--- src/rtl/booth_mult_seq.sv ---
// Sequential radix-2 Booth multiplier with signed/unsigned mode and a start/busy/done handshake.
// Operands are extended by one bit so that a single two's-complement datapath handles both modes.
module booth_mult_seq #(
  parameter int WIDTH = 16
) (
  input  logic                 clk,
  input  logic                 rst,
  input  logic                 start,
  input  logic                 signed_mode,
  input  logic [WIDTH-1:0]     multiplier,
  input  logic [WIDTH-1:0]     multiplicand,
  output logic                 busy,
  output logic                 done,
  output logic [2*WIDTH-1:0]   product
);

  localparam int W1 = WIDTH + 1;
  localparam int AW = W1 + 1;
  localparam int CW = $clog2(W1);

  typedef enum logic [1:0] {
    S_IDLE,
    S_RUN,
    S_DONE
  } state_t;

  state_t               state_q, state_d;
  logic [AW-1:0]        a_q, a_d;
  logic [W1-1:0]        q_q, q_d;
  logic                 q1_q, q1_d;
  logic [W1-1:0]        m_q, m_d;
  logic [CW-1:0]        count_q, count_d;
  logic [2*WIDTH-1:0]   product_q, product_d;

  logic [W1-1:0]        ext_mr, ext_mc;
  logic [AW-1:0]        m_wide;
  logic [AW-1:0]        addsub;
  logic [AW-1:0]        a_sh;
  logic [W1-1:0]        q_sh;
  logic                 q1_sh;

  assign ext_mr = {signed_mode & multiplier[WIDTH-1], multiplier};
  assign ext_mc = {signed_mode & multiplicand[WIDTH-1], multiplicand};
  assign m_wide = {m_q[W1-1], m_q};

  always_comb begin
    addsub = a_q;
    case ({q_q[0], q1_q})
      2'b01:   addsub = a_q + m_wide;
      2'b10:   addsub = a_q - m_wide;
      default: addsub = a_q;
    endcase
  end

  // One iteration: add/subtract, then arithmetic right shift of {A,Q,Q-1}.
  assign {a_sh, q_sh, q1_sh} = {addsub[AW-1], addsub, q_q};

  always_comb begin
    state_d   = state_q;
    a_d       = a_q;
    q_d       = q_q;
    q1_d      = q1_q;
    m_d       = m_q;
    count_d   = count_q;
    product_d = product_q;
    case (state_q)
      S_IDLE: begin
        if (start) begin
          m_d     = ext_mc;
          q_d     = ext_mr;
          a_d     = '0;
          q1_d    = 1'b0;
          count_d = '0;
          state_d = S_RUN;
        end
      end
      S_RUN: begin
        a_d     = a_sh;
        q_d     = q_sh;
        q1_d    = q1_sh;
        count_d = count_q + CW'(1);
        if (count_q == CW'(W1 - 1)) begin
          product_d = {a_sh[WIDTH-2:0], q_sh};
          state_d   = S_DONE;
        end
      end
      S_DONE: begin
        state_d = S_IDLE;
      end
      default: begin
        state_d = S_IDLE;
      end
    endcase
  end

  always_ff @(posedge clk) begin
    if (rst) begin
      state_q   <= S_IDLE;
      a_q       <= '0;
      q_q       <= '0;
      q1_q      <= 1'b0;
      m_q       <= '0;
      count_q   <= '0;
      product_q <= '0;
    end else begin
      state_q   <= state_d;
      a_q       <= a_d;
      q_q       <= q_d;
      q1_q      <= q1_d;
      m_q       <= m_d;
      count_q   <= count_d;
      product_q <= product_d;
    end
  end

  assign busy    = (state_q != S_IDLE);
  assign done    = (state_q == S_DONE);
  assign product = product_q;

endmodule

--- config.mk ---
export PLATFORM = asap7
export DESIGN_NAME = booth_mult_seq
export DESIGN_NICKNAME = d
export VERILOG_FILES = /design/src/rtl/booth_mult_seq.sv
export SDC_FILE = /design/constraint.sdc
export NUM_CORES = 1
export LEC_CHECK = 0
export BUFFER_PORTS_ARGS = -buffer_cell BUFx2_ASAP7_75t_R
export CAP_MARGIN = 10
export CORE_MARGIN = 2
export CORE_UTILIZATION = 40
export CORNER = WC
export DETAILED_ROUTE_END_ITERATION = 8
export PLACE_DENSITY = 0.58
export REMOVE_ABC_BUFFERS = 1
export SLEW_MARGIN = 20
export SYNTH_ARGS = -nofsm -noshare
export SYNTH_HDL_FRONTEND = slang
export SYNTH_SLANG_ARGS = --single-unit
export TNS_END_PERCENT = 100
--- constraint.sdc ---
# times in ps, capacitances in fF
create_clock -name clk -period 780 [get_ports clk]
set_input_delay 156 -clock clk [delete_from_list [all_inputs] [get_ports clk]]
set_output_delay 156 -clock clk [all_outputs]
set_load 2 [all_outputs]
==> summary.md, run 1 <==
| Metric | Value |
|---|---|
| Die height | `19.2 µm` |
| Worst path top cell family by delay | `compound AO/OA/AOI/OAI gates` |
| Core utilization of the finished layout | `43.4%` |
| Total Wirelength | `1950 µm` |
| Residual DRC | `0` |
| Starting Density | `41.1%` |
| Io pins | `70` |
| Clock power share | `27.4%` |
| Gp weighted congestion | `0.561` |
| Root Driver | `BUFx4` |
| Worst Max-Slew Pin Slew | `239 ps` |
| Skew-Pair Late Insertion Delay | `98 ps` |
| Total track usage | `6.34%` |
| Crit start category | `register` |
| Max VDD drop | `1.45 mV` |
| Switching part of the total | `31.5%` |
| Final Hold Vio Count | `0` |
| PnR worst setup slack | `49.2 ps` |
| DR pass1 iterations | `4` |
| R2R Path Start | `m_q[0]$_SDFFE_PP0P_` |
| CTS resizes | `0` |
| Synth area leaders | `DFFHQNx1, OA211x2, BUFx2` |
| Post-DP Area | `94.3 µm²` |
| Rel. slew slack | `25.4%` |
| Worst Path Required | `857 ps` |
| Yosys warns | `1` |
| Net Switching | `93.5 µW` |
| Largest net degree at the start of global routing | `36` |
| Die outline area | `367 µm²` |
| Seq pwr share | `40.6%` |
| Dpl cells | `842` |
| Synthesized area per cell | `0.124 µm²` |
| Crit path buf inv count | `0` |
| RSZ-0062 raised after global routing | `false` |
| Iter 0 DRT Violations | `136` |
| Critical path's largest stage delay | `126 ps` |
| Hold Crit Class | `register to register` |
| CTS Sinks | `91` |
| Reg area | `26.5 µm²` |
| Die width | `19.2 µm` |
| Post-CTS Setup Inserts | `0` |
| TritonCTS clock tree | `done` |
| Core box area | `224 µm²` |
| CP startpoint | `m_q[0]$_SDFFE_PP0P_` |
| P per Cell Area | `3050 mW/mm²` |
| Dpl ws | `55.9 ps` |
| Syn Inst Count | `744` |
| Status | `complete, no violations` |
| CTS Buf Count | `9` |
| CTS clock-pin slew for the worst setup and hold paths | `45 ps` |
| Slowest cell on crit path | `AND4x1` |
| Fin crit share | `93.7%` |
| Total Nets Final | `780` |
| Post-route ant nets | `0` |
| Register bit count reported by yosys | `91` |
| Most frequent cells in the layout | `DFFHQNx1, BUFx2, OA211x2` |
| Post-DP HPWL | `1450 µm` |
| Pleak | `1180 nW` |
| Final setup viols | `0` |
| Setup TNS | `0 ps` |
| Primary FF master, synth | `DFFHQNx1` |
| Area Overhead vs Synth | `5.54%` |
| Max Cap Viol | `0` |
| Count of different cell masters after synthesis | `35` |
| Register area share after synthesis | `28.9%` |
| Critical path type | `register to register` |
| Global-route wire length before repair | `3040 µm` |
| Ant diodes | `0` |
| Post-Layout Cell Count | `858` |
| Wire length per cell | `2.27 µm` |
| CP endpoint kind | `register` |
| Commonest non-fill, non-tap cell in the layout | `DFFHQNx1` |
| Final min period | `731 ps` |
| Fill count | `1102` |
| # rows | `55` |
| Via Count | `6486` |
| Critical path, cell by cell | `AND4x1 -> AO22x1 -> XOR2x2 -> XNOR2x2 -> AO32x1 -> OA211x2 -> OR3x1 -> XOR2x2 -> OA211x2 -> AO221x1` |
| Critical path peak fanout | `15` |
| Final Max Slew Viols | `0` |
| Comb pwr share | `32.0%` |
| Async SR Flop Fraction | `0%` |
| R2R Setup Slk | `49 ps` |
| Hold buffer count at CTS | `0` |
| Design Area, Final | `97.0 µm²` |
| Hold Startpoint | `product[24]$_SDFFE_PP0P_` |
| Clk_skew | `7.14 ps` |
| Worst EP arrival | `808 ps` |
| Routed vias/inst | `7.56` |
| Area share of the largest cell type after synthesis | `28.9%` |
| Internal | `202 µW` |
| Vias in the first global route | `5947` |
| I/O Buffers | `69` |
| Max frequency | `1370 MHz` |
| Yosys top cell by area | `DFFHQNx1` |
| Multi-input logic area | `55.1 µm²` |
| Gr ovfl total | `0` |
| Cell area after synthesis | `91.9 µm²` |
| CTS H-tree depth | `3` |
| Worst-case clock buffer depth | `2` |
| Share of layout cells above drive strength 1 | `42.0%` |
-- per-layer routing --
metal | GRT usage [%] | vias to the layer above | wire length [µm]
M1 | - | 2548 | -
M2 | 15.0 | 3538 | 808
M3 | 12.6 | 366 | 927
M4 | 1.98 | 34 | 184
M5 | 1.16 | 0 | 29
M6 | 0 | 0 | 0
M7 | 0 | - | 0
-- worst register-to-register path, stage delays in order (launching register included) --
cell	delay, ps
DFFHQNx1	107
AND4x1	127
AO22x1	67
XOR2x2	51
XNOR2x2	61
AO32x1	52
OA211x2	60
OR3x1	57
XOR2x2	60
OA211x2	40
AO221x1	30
-- registers in the layout (all words and copies together) (netlist names) --
signal / count
q1_q: 1
a_q: 17
q_q: 17
count_q: 5
m_q: 17
state_q: 2
product: 32
-- per-stage QoR --
step                hold WS [ps]  total power [mW]
finish                      92.4             0.296
global route                91.7             0.305
CTS                         92.4             0.297
detailed placement          91.5             0.219
global placement            90.8             0.219
floorplan                   88.7             0.205
-- synthesized netlist by cell type (7+ instances only) --
master    count
AO21x1       41
AOI211x1     18
NOR2x1       19
MAJx2        10
OR2x2         8
INVx1        70
AO221x1       7
XOR2x2       15
AOI21x1      10
BUFx2        97
AND2x2       41
XNOR2x2      38
OAI22x1       9
NAND2x1      72
AND4x1        9
OR3x1        26
OA211x2      75
AND3x1       21
DFFHQNx1     91
AO32x1       14
OA21x2       14
-- cells by family (layout without fill, tap and decap cells) --
family          after synthesis  count (layout)  synth area share [%]
flops                        91              91                  28.9
fa+ha+maj                    11              11                  1.65
xor+xnor                     53              53                  9.25
simple gates                215             215                  21.5
buf+inv                     168             172                  11.2
compound gates              206             206                  27.5
-- cell type report --
cell class,count,share of cell area (%)
clock inverter,4,0.812
inverter,70,3.17
clock buffer,12,1.92
multi-input combinational,485,56.8
sequential,91,27.4
timing repair buffer,86,6.61
tap,110,3.31
-- power by group through the flow --
stage / Sequential (mW) / Clock [mW] / Combinational (mW)
2_1_floorplan: 0.125 / 0 / 0.0793
3_3_place_gp: 0.125 / 0 / 0.0936
3_5_place_dp: 0.125 / 0 / 0.0945
4_1_cts: 0.120 / 0.0823 / 0.0947
5_1_grt: 0.121 / 0.0850 / 0.0993
6_report: 0.120 / 0.0810 / 0.0949
-- path summary, 6_finish.rpt --
path         cells after the start                       end
max reg2reg                     10      a_q[12]$_SDFFE_PP0P_
max                             10      a_q[12]$_SDFFE_PP0P_
min                              2  product[24]$_SDFFE_PP0P_
min reg2reg                      2  product[24]$_SDFFE_PP0P_
No activity file was read; power rests on OpenSTA's default activity.
==> run 2, diff against run 1 <==
--- a/config.mk
+++ b/config.mk
@@ -8,10 +8,10 @@
 export BUFFER_PORTS_ARGS = -buffer_cell BUFx2_ASAP7_75t_R
 export CAP_MARGIN = 10
 export CORE_MARGIN = 2
-export CORE_UTILIZATION = 40
+export CORE_UTILIZATION = 25
 export CORNER = WC
 export DETAILED_ROUTE_END_ITERATION = 8
-export PLACE_DENSITY = 0.58
+export PLACE_DENSITY = 0.4
 export REMOVE_ABC_BUFFERS = 1
 export SLEW_MARGIN = 20
 export SYNTH_ARGS = -nofsm -noshare
==> run 2 against run 1 <==
  * Global-route usage fell by 1.3 points
  * Sequential power about the same
  * Count of clock-buffer cells in the layout did not move
  * Largest cell class unchanged
==> summary.md, run 2 (synthesized netlist as in run 1, its figures left out) <==
| Metric | Value |
|---|---|
| Status | `complete, no violations` |
| Wire length on M4 | `127 µm` |
| R2R Setup Slk | `68 ps` |
| CTS Buf Count | `9` |
| Share of layout cells above drive strength 1 | `42.1%` |
| Iter 0 DRT Violations | `175` |
| Post-route ant nets | `0` |
| Gp weighted congestion | `0.551` |
| Critical path's largest stage delay | `120 ps` |
| CP endpoint kind | `register` |
| Max frequency | `1400 MHz` |
| M3 routed WL | `1040 µm` |
| Die outline area | `537 µm²` |
| Final Hold Vio Count | `0` |
| Design Power | `293 µW` |
| Final setup viols | `0` |
| Io pins | `70` |
| CTS resizes | `0` |
| Design Area, Final | `97.6 µm²` |
| Hold Startpoint | `product[24]$_SDFFE_PP0P_` |
| M2 WL | `1060 µm` |
| Total Wirelength | `2270 µm` |
| Die height | `23.2 µm` |
| Ant diodes | `0` |
| Crit start category | `register` |
| Max VDD drop | `1.09 mV` |
| Hold Crit Class | `register to register` |
| Worst Path Required | `858 ps` |
| Hold depth | `2` |
| RSZ-0062 raised after global routing | `false` |
| TritonCTS clock tree | `done` |
| Post-DP HPWL | `1660 µm` |
| Rel. slew slack | `30.9%` |
| R2R depth | `10` |
| Critical path type | `register to register` |
| Largest net degree at the start of global routing | `48` |
| Vias in the first global route | `5791` |
| Hold EP | `product[24]$_SDFFE_PP0P_` |
| Die width | `23.2 µm` |
| Hold buffer count at CTS | `0` |
| Setup TNS | `0 ps` |
| Clk_skew | `8.11 ps` |
| FF-to-FF End | `a_q[12]$_SDFFE_PP0P_` |
| CTS Sinks | `91` |
| DR pass1 iterations | `4` |
| Crit path buf inv count | `0` |
| Residual DRC | `0` |
| Most frequent cells in the layout | `DFFHQNx1, BUFx2, OA211x2` |
| Starting Density | `25.4%` |
| Post-CTS Setup Inserts | `0` |
| Core box area | `361 µm²` |
| Gr ovfl total | `0` |
| Worst-case clock buffer depth | `2` |
| Pleak | `1180 nW` |
| Via Count | `6375` |
| Total Nets Final | `781` |
| Dpl cells | `873` |
| CTS H-tree depth | `3` |
| Post-DP Area | `95.4 µm²` |
| Final min period | `712 ps` |
| Critical path peak fanout | `15` |
| Commonest non-fill, non-tap cell in the layout | `DFFHQNx1` |
| Post-Layout Cell Count | `889` |
| I/O Buffers | `69` |
| Worst Max-Slew Pin Slew | `221 ps` |
| Fin crit share | `91.3%` |
| Slowest cell on crit path | `AND4x1` |
| Global-route wire length before repair | `3400 µm` |
| P per Cell Area | `3000 mW/mm²` |
| Max FFs per register | `32` |
| Routed vias/inst | `7.17` |
| R2R Path Start | `m_q[3]$_SDFFE_PP0P_` |
| Critical path, cell by cell | `AND4x1 -> AO22x1 -> XOR2x2 -> XNOR2x2 -> AO32x1 -> OA211x2 -> OR3x1 -> XOR2x2 -> OA211x2 -> AO221x1` |
| Final Max Slew Viols | `0` |
| Area Overhead vs Synth | `6.20%` |
| CTS clock-pin slew for the worst setup and hold paths | `44 ps` |
| Root Driver | `BUFx4` |
| Max Cap Viol | `0` |
| Worst path top cell family by delay | `compound AO/OA/AOI/OAI gates` |
| Total track usage | `5.08%` |
| Wire length per cell | `2.56 µm` |
| # rows | `70` |
| Worst EP arrival | `790 ps` |
| Skew-Pair Late Insertion Delay | `101 ps` |
| Fill count | `1732` |
-- run 2: changes by cell type in the layout (fill, tap and decap cells not counted) --
cell | before | now
CKINVDCx5p33 | 1 | 0
BUFx6f | 1 | 2
BUFx3 | 2 | 1
BUFx10 | 0 | 1
INVx6 | 0 | 2
INVx3 | 2 | 1
BUFx2 | 83 | 84
BUFx24 | 2 | 1
-- run 2: worst max-delay path by stage --
stage,startpoint,slack [ps],depth (start not counted),end
floorplan,m_q[2]$_SDFFE_PP0P_,34,10,product[29]$_SDFFE_PP0P_
global placement,m_q[3]$_SDFFE_PP0P_,77,10,product[29]$_SDFFE_PP0P_
detailed placement,m_q[3]$_SDFFE_PP0P_,73,10,product[29]$_SDFFE_PP0P_
CTS,m_q[3]$_SDFFE_PP0P_,68,10,a_q[12]$_SDFFE_PP0P_
global route,m_q[3]$_SDFFE_PP0P_,45,10,a_q[16]$_SDFFE_PP0P_
finish,m_q[3]$_SDFFE_PP0P_,68,10,a_q[12]$_SDFFE_PP0P_
-- run 2: final cells by class --
cell class | instances | area, µm² | area share [%]
clock buffers | 12 | 1.63 | 1.67
clock inverters | 4 | 0.627 | 0.642
flip-flops and latches | 91 | 26.5 | 27.2
well taps | 140 | 4.08 | 4.18
multi-input cells | 485 | 55.1 | 56.5
repair buffers | 87 | 6.55 | 6.71
inverters | 70 | 3.08 | 3.15
-- run 2: where the power goes --
group | total (mW) | switching, mW | internal (mW)
combinational | 0.0954 | 0.0467 | 0.0478
clock | 0.0773 | 0.0427 | 0.0346
sequential | 0.120 | 0.00610 | 0.114
-- run 2: worst reg2reg max path, delay by kind of cell, from the launching register on --
family | cells | stage delay (ps)
AO/OA/AOI/OAI | 5 | 245
flip-flops | 1 | 98
AND/OR/NAND/NOR | 2 | 176
XOR/XNOR | 3 | 171
-- run 2: stage by stage --
step	utilization (%)	hold slack (ps)	worst slack, ps
3_3_place_gp	26.4	92.9	77.1
5_1_grt	27.0	89.0	45.5
6_report	27.0	91.4	68.2
2_1_floorplan	-	88.7	34.0
4_1_cts	27.0	91.7	68.1
3_5_place_dp	26.4	91.0	73.3
-- run 2: layer usage --
metal | track usage, % | up-vias | share of wire, %
M7 | 0 | - | 0
M2 | 12.5 | 3576 | 47
M3 | 9.59 | 210 | 46
M6 | 0 | 0 | 0
M4 | 1.67 | 37 | 5.6
M1 | - | 2550 | -
M5 | 0.928 | 2 | 1.6
==> run 3, diff against run 2 <==
--- a/config.mk
+++ b/config.mk
@@ -11,7 +11,7 @@
 export CORE_UTILIZATION = 25
 export CORNER = WC
 export DETAILED_ROUTE_END_ITERATION = 8
-export PLACE_DENSITY = 0.4
+export PLACE_DENSITY = 0.38
 export REMOVE_ABC_BUFFERS = 1
 export SLEW_MARGIN = 20
 export SYNTH_ARGS = -nofsm -noshare
==> run 3 against run 2 <==
  * Non-clock buffer count is 1 higher
  * Combinational power is 0.5% higher
  * Via count is 0.25% lower
  * Flip-flop and latch count stayed put
  * Worst hold slack better by 0.35 ps
  * Wire length is 0.62% lower
  * Total power is 2.6% lower
  * Utilization is 0.13 points lower
  * Worst setup slack worse by 21 ps
  * Cell area is 0.49% lower
  * Largest cell class unchanged
==> summary.md, run 3 (synthesized netlist as in run 1, its figures left out) <==
| Metric | Value |
|---|---|
| Share of layout cells above drive strength 1 | `42.1%` |
| Commonest non-fill, non-tap cell in the layout | `DFFHQNx1` |
| CTS H-tree depth | `3` |
| Final setup viols | `0` |
| I/O Buffers | `69` |
| Final Hold Vio Count | `0` |
| Total track usage | `5.05%` |
| Skew-Pair Late Insertion Delay | `102 ps` |
| Die width | `23.2 µm` |
| Hold Startpoint | `product[24]$_SDFFE_PP0P_` |
| Rel. slew slack | `30.0%` |
| Clk_skew | `8.24 ps` |
| CP endpoint kind | `register` |
| Post-CTS Setup Inserts | `0` |
| Post-Layout Cell Count | `890` |
| Total Wirelength | `2260 µm` |
| Via Count | `6359` |
| Critical path peak fanout | `16` |
| Gp weighted congestion | `0.536` |
| Comb pwr share | `33.6%` |
| Setup TNS | `0 ps` |
| Dpl cells | `874` |
| Worst EP arrival | `812 ps` |
| Routed vias/inst | `7.14` |
| Clock power share | `24.2%` |
| Max Cap Viol | `0` |
| Crit start category | `register` |
| Global-route wire length before repair | `3390 µm` |
| Hold Crit Class | `register to register` |
| Hold buffer count at CTS | `0` |
| Area Overhead vs Synth | `5.68%` |
| Hold depth | `2` |
| Critical path type | `register to register` |
| FF-to-FF End | `product[29]$_SDFFE_PP0P_` |
| Worst Max-Slew Pin Slew | `224 ps` |
| CTS resizes | `0` |
| DR pass1 iterations | `4` |
| Fill count | `1644` |
| Pleak | `1160 nW` |
| Ant diodes | `0` |
| CTS clock-pin slew for the worst setup and hold paths | `45 ps` |
| Worst-case clock buffer depth | `2` |
| Vias in the first global route | `5989` |
| Core box area | `361 µm²` |
| Die outline area | `537 µm²` |
| Root Driver | `BUFx4` |
| Max FFs per register | `32` |
| Die height | `23.2 µm` |
| TritonCTS clock tree | `done` |
| CTS Buf Count | `9` |
| Largest net degree at the start of global routing | `42` |
| Iter 0 DRT Violations | `155` |
| Hold EP | `product[24]$_SDFFE_PP0P_` |
| Io pins | `70` |
| Starting Density | `25.4%` |
| Wire length per cell | `2.54 µm` |
| Total Nets Final | `782` |
| Internal | `191 µW` |
| Seq pwr share | `42.2%` |
| Residual DRC | `0` |
| Post-DP Area | `95.4 µm²` |
| Status | `complete, no violations` |
| Final Max Slew Viols | `0` |
| R2R depth | `10` |
| Worst Path Required | `859 ps` |
| Most frequent cells in the layout | `DFFHQNx1, BUFx2, OA211x2` |
| CTS Sinks | `91` |
| Gr ovfl total | `0` |
| Switching part of the total | `32.5%` |
| Fin crit share | `94.0%` |
| Net Switching | `92.6 µW` |
| R2R Path Start | `m_q[3]$_SDFFE_PP0P_` |
| Final min period | `733 ps` |
| Max VDD drop | `0.670 mV` |
| P per Cell Area | `2940 mW/mm²` |
| Design Area, Final | `97.1 µm²` |
| Max frequency | `1360 MHz` |
| Post-route ant nets | `0` |
| R2R Setup Slk | `47 ps` |
| RSZ-0062 raised after global routing | `false` |
| Post-DP HPWL | `1680 µm` |
| # rows | `70` |
run 3: critical path, cell delays in order (launching register included):
cell      delay (ps)
DFFHQNx1          98
AND4x1           126
AND4x2            88
AOI221x1          44
XNOR2x2           58
AND2x2            34
OA211x2           65
OR3x1             57
XOR2x2            61
OA211x2           40
AO221x1           30
run 3: routing by layer:
layer	track usage [%]	vias up	share of wire, %	wire length (µm)
M4	1.48	41	5.6	126
M3	10.0	208	47	1060
M7	0	-	0	0
M2	11.7	3558	45	1020
M5	1.33	0	2.3	53
M1	-	2552	-	-
M6	0	0	0	0
run 3: metrics by stage:
stage,hold WS (ps),util [%],worst slack (ps),power [mW]
after floorplan,88.7,-,34.0,0.205
after global placement,93.4,26.4,71.0,0.221
after detailed placement,92.2,26.4,63.4,0.221
after CTS,90.7,26.9,55.9,0.288
after global routing,84.7,26.9,30.3,0.296
final,91.7,26.9,46.9,0.285
run 3: cell type report:
| type | count | area (µm²) | share of cell area, % |
|---|---|---|---|
| multi-input combinational | 485 | 55.1 | 56.7 |
| tap | 140 | 4.08 | 4.20 |
| clock buffer | 14 | 1.59 | 1.64 |
| inverter | 70 | 3.08 | 3.17 |
| clock inverter | 2 | 0.190 | 0.195 |
| sequential | 91 | 26.5 | 27.3 |
| timing repair buffer | 88 | 6.55 | 6.74 |
run 3: worst max-delay path by stage:
stage,from,to,slack (ps),cells past startpoint
3_5_place_dp,m_q[3]$_SDFFE_PP0P_,a_q[12]$_SDFFE_PP0P_,63,10
4_1_cts,m_q[3]$_SDFFE_PP0P_,a_q[12]$_SDFFE_PP0P_,56,10
2_1_floorplan,m_q[2]$_SDFFE_PP0P_,product[29]$_SDFFE_PP0P_,34,10
3_3_place_gp,m_q[3]$_SDFFE_PP0P_,product[29]$_SDFFE_PP0P_,71,10
5_1_grt,m_q[3]$_SDFFE_PP0P_,product[29]$_SDFFE_PP0P_,30,10
6_report,m_q[3]$_SDFFE_PP0P_,product[29]$_SDFFE_PP0P_,47,10
run 3: power groups by stage:
stage	Clock [mW]	Combinational (mW)	Sequential, mW
2_1_floorplan	0	0.0793	0.125
5_1_grt	0.0748	0.101	0.121
3_5_place_dp	0	0.0964	0.125
4_1_cts	0.0708	0.0966	0.120
3_3_place_gp	0	0.0962	0.125
6_report	0.0689	0.0959	0.120
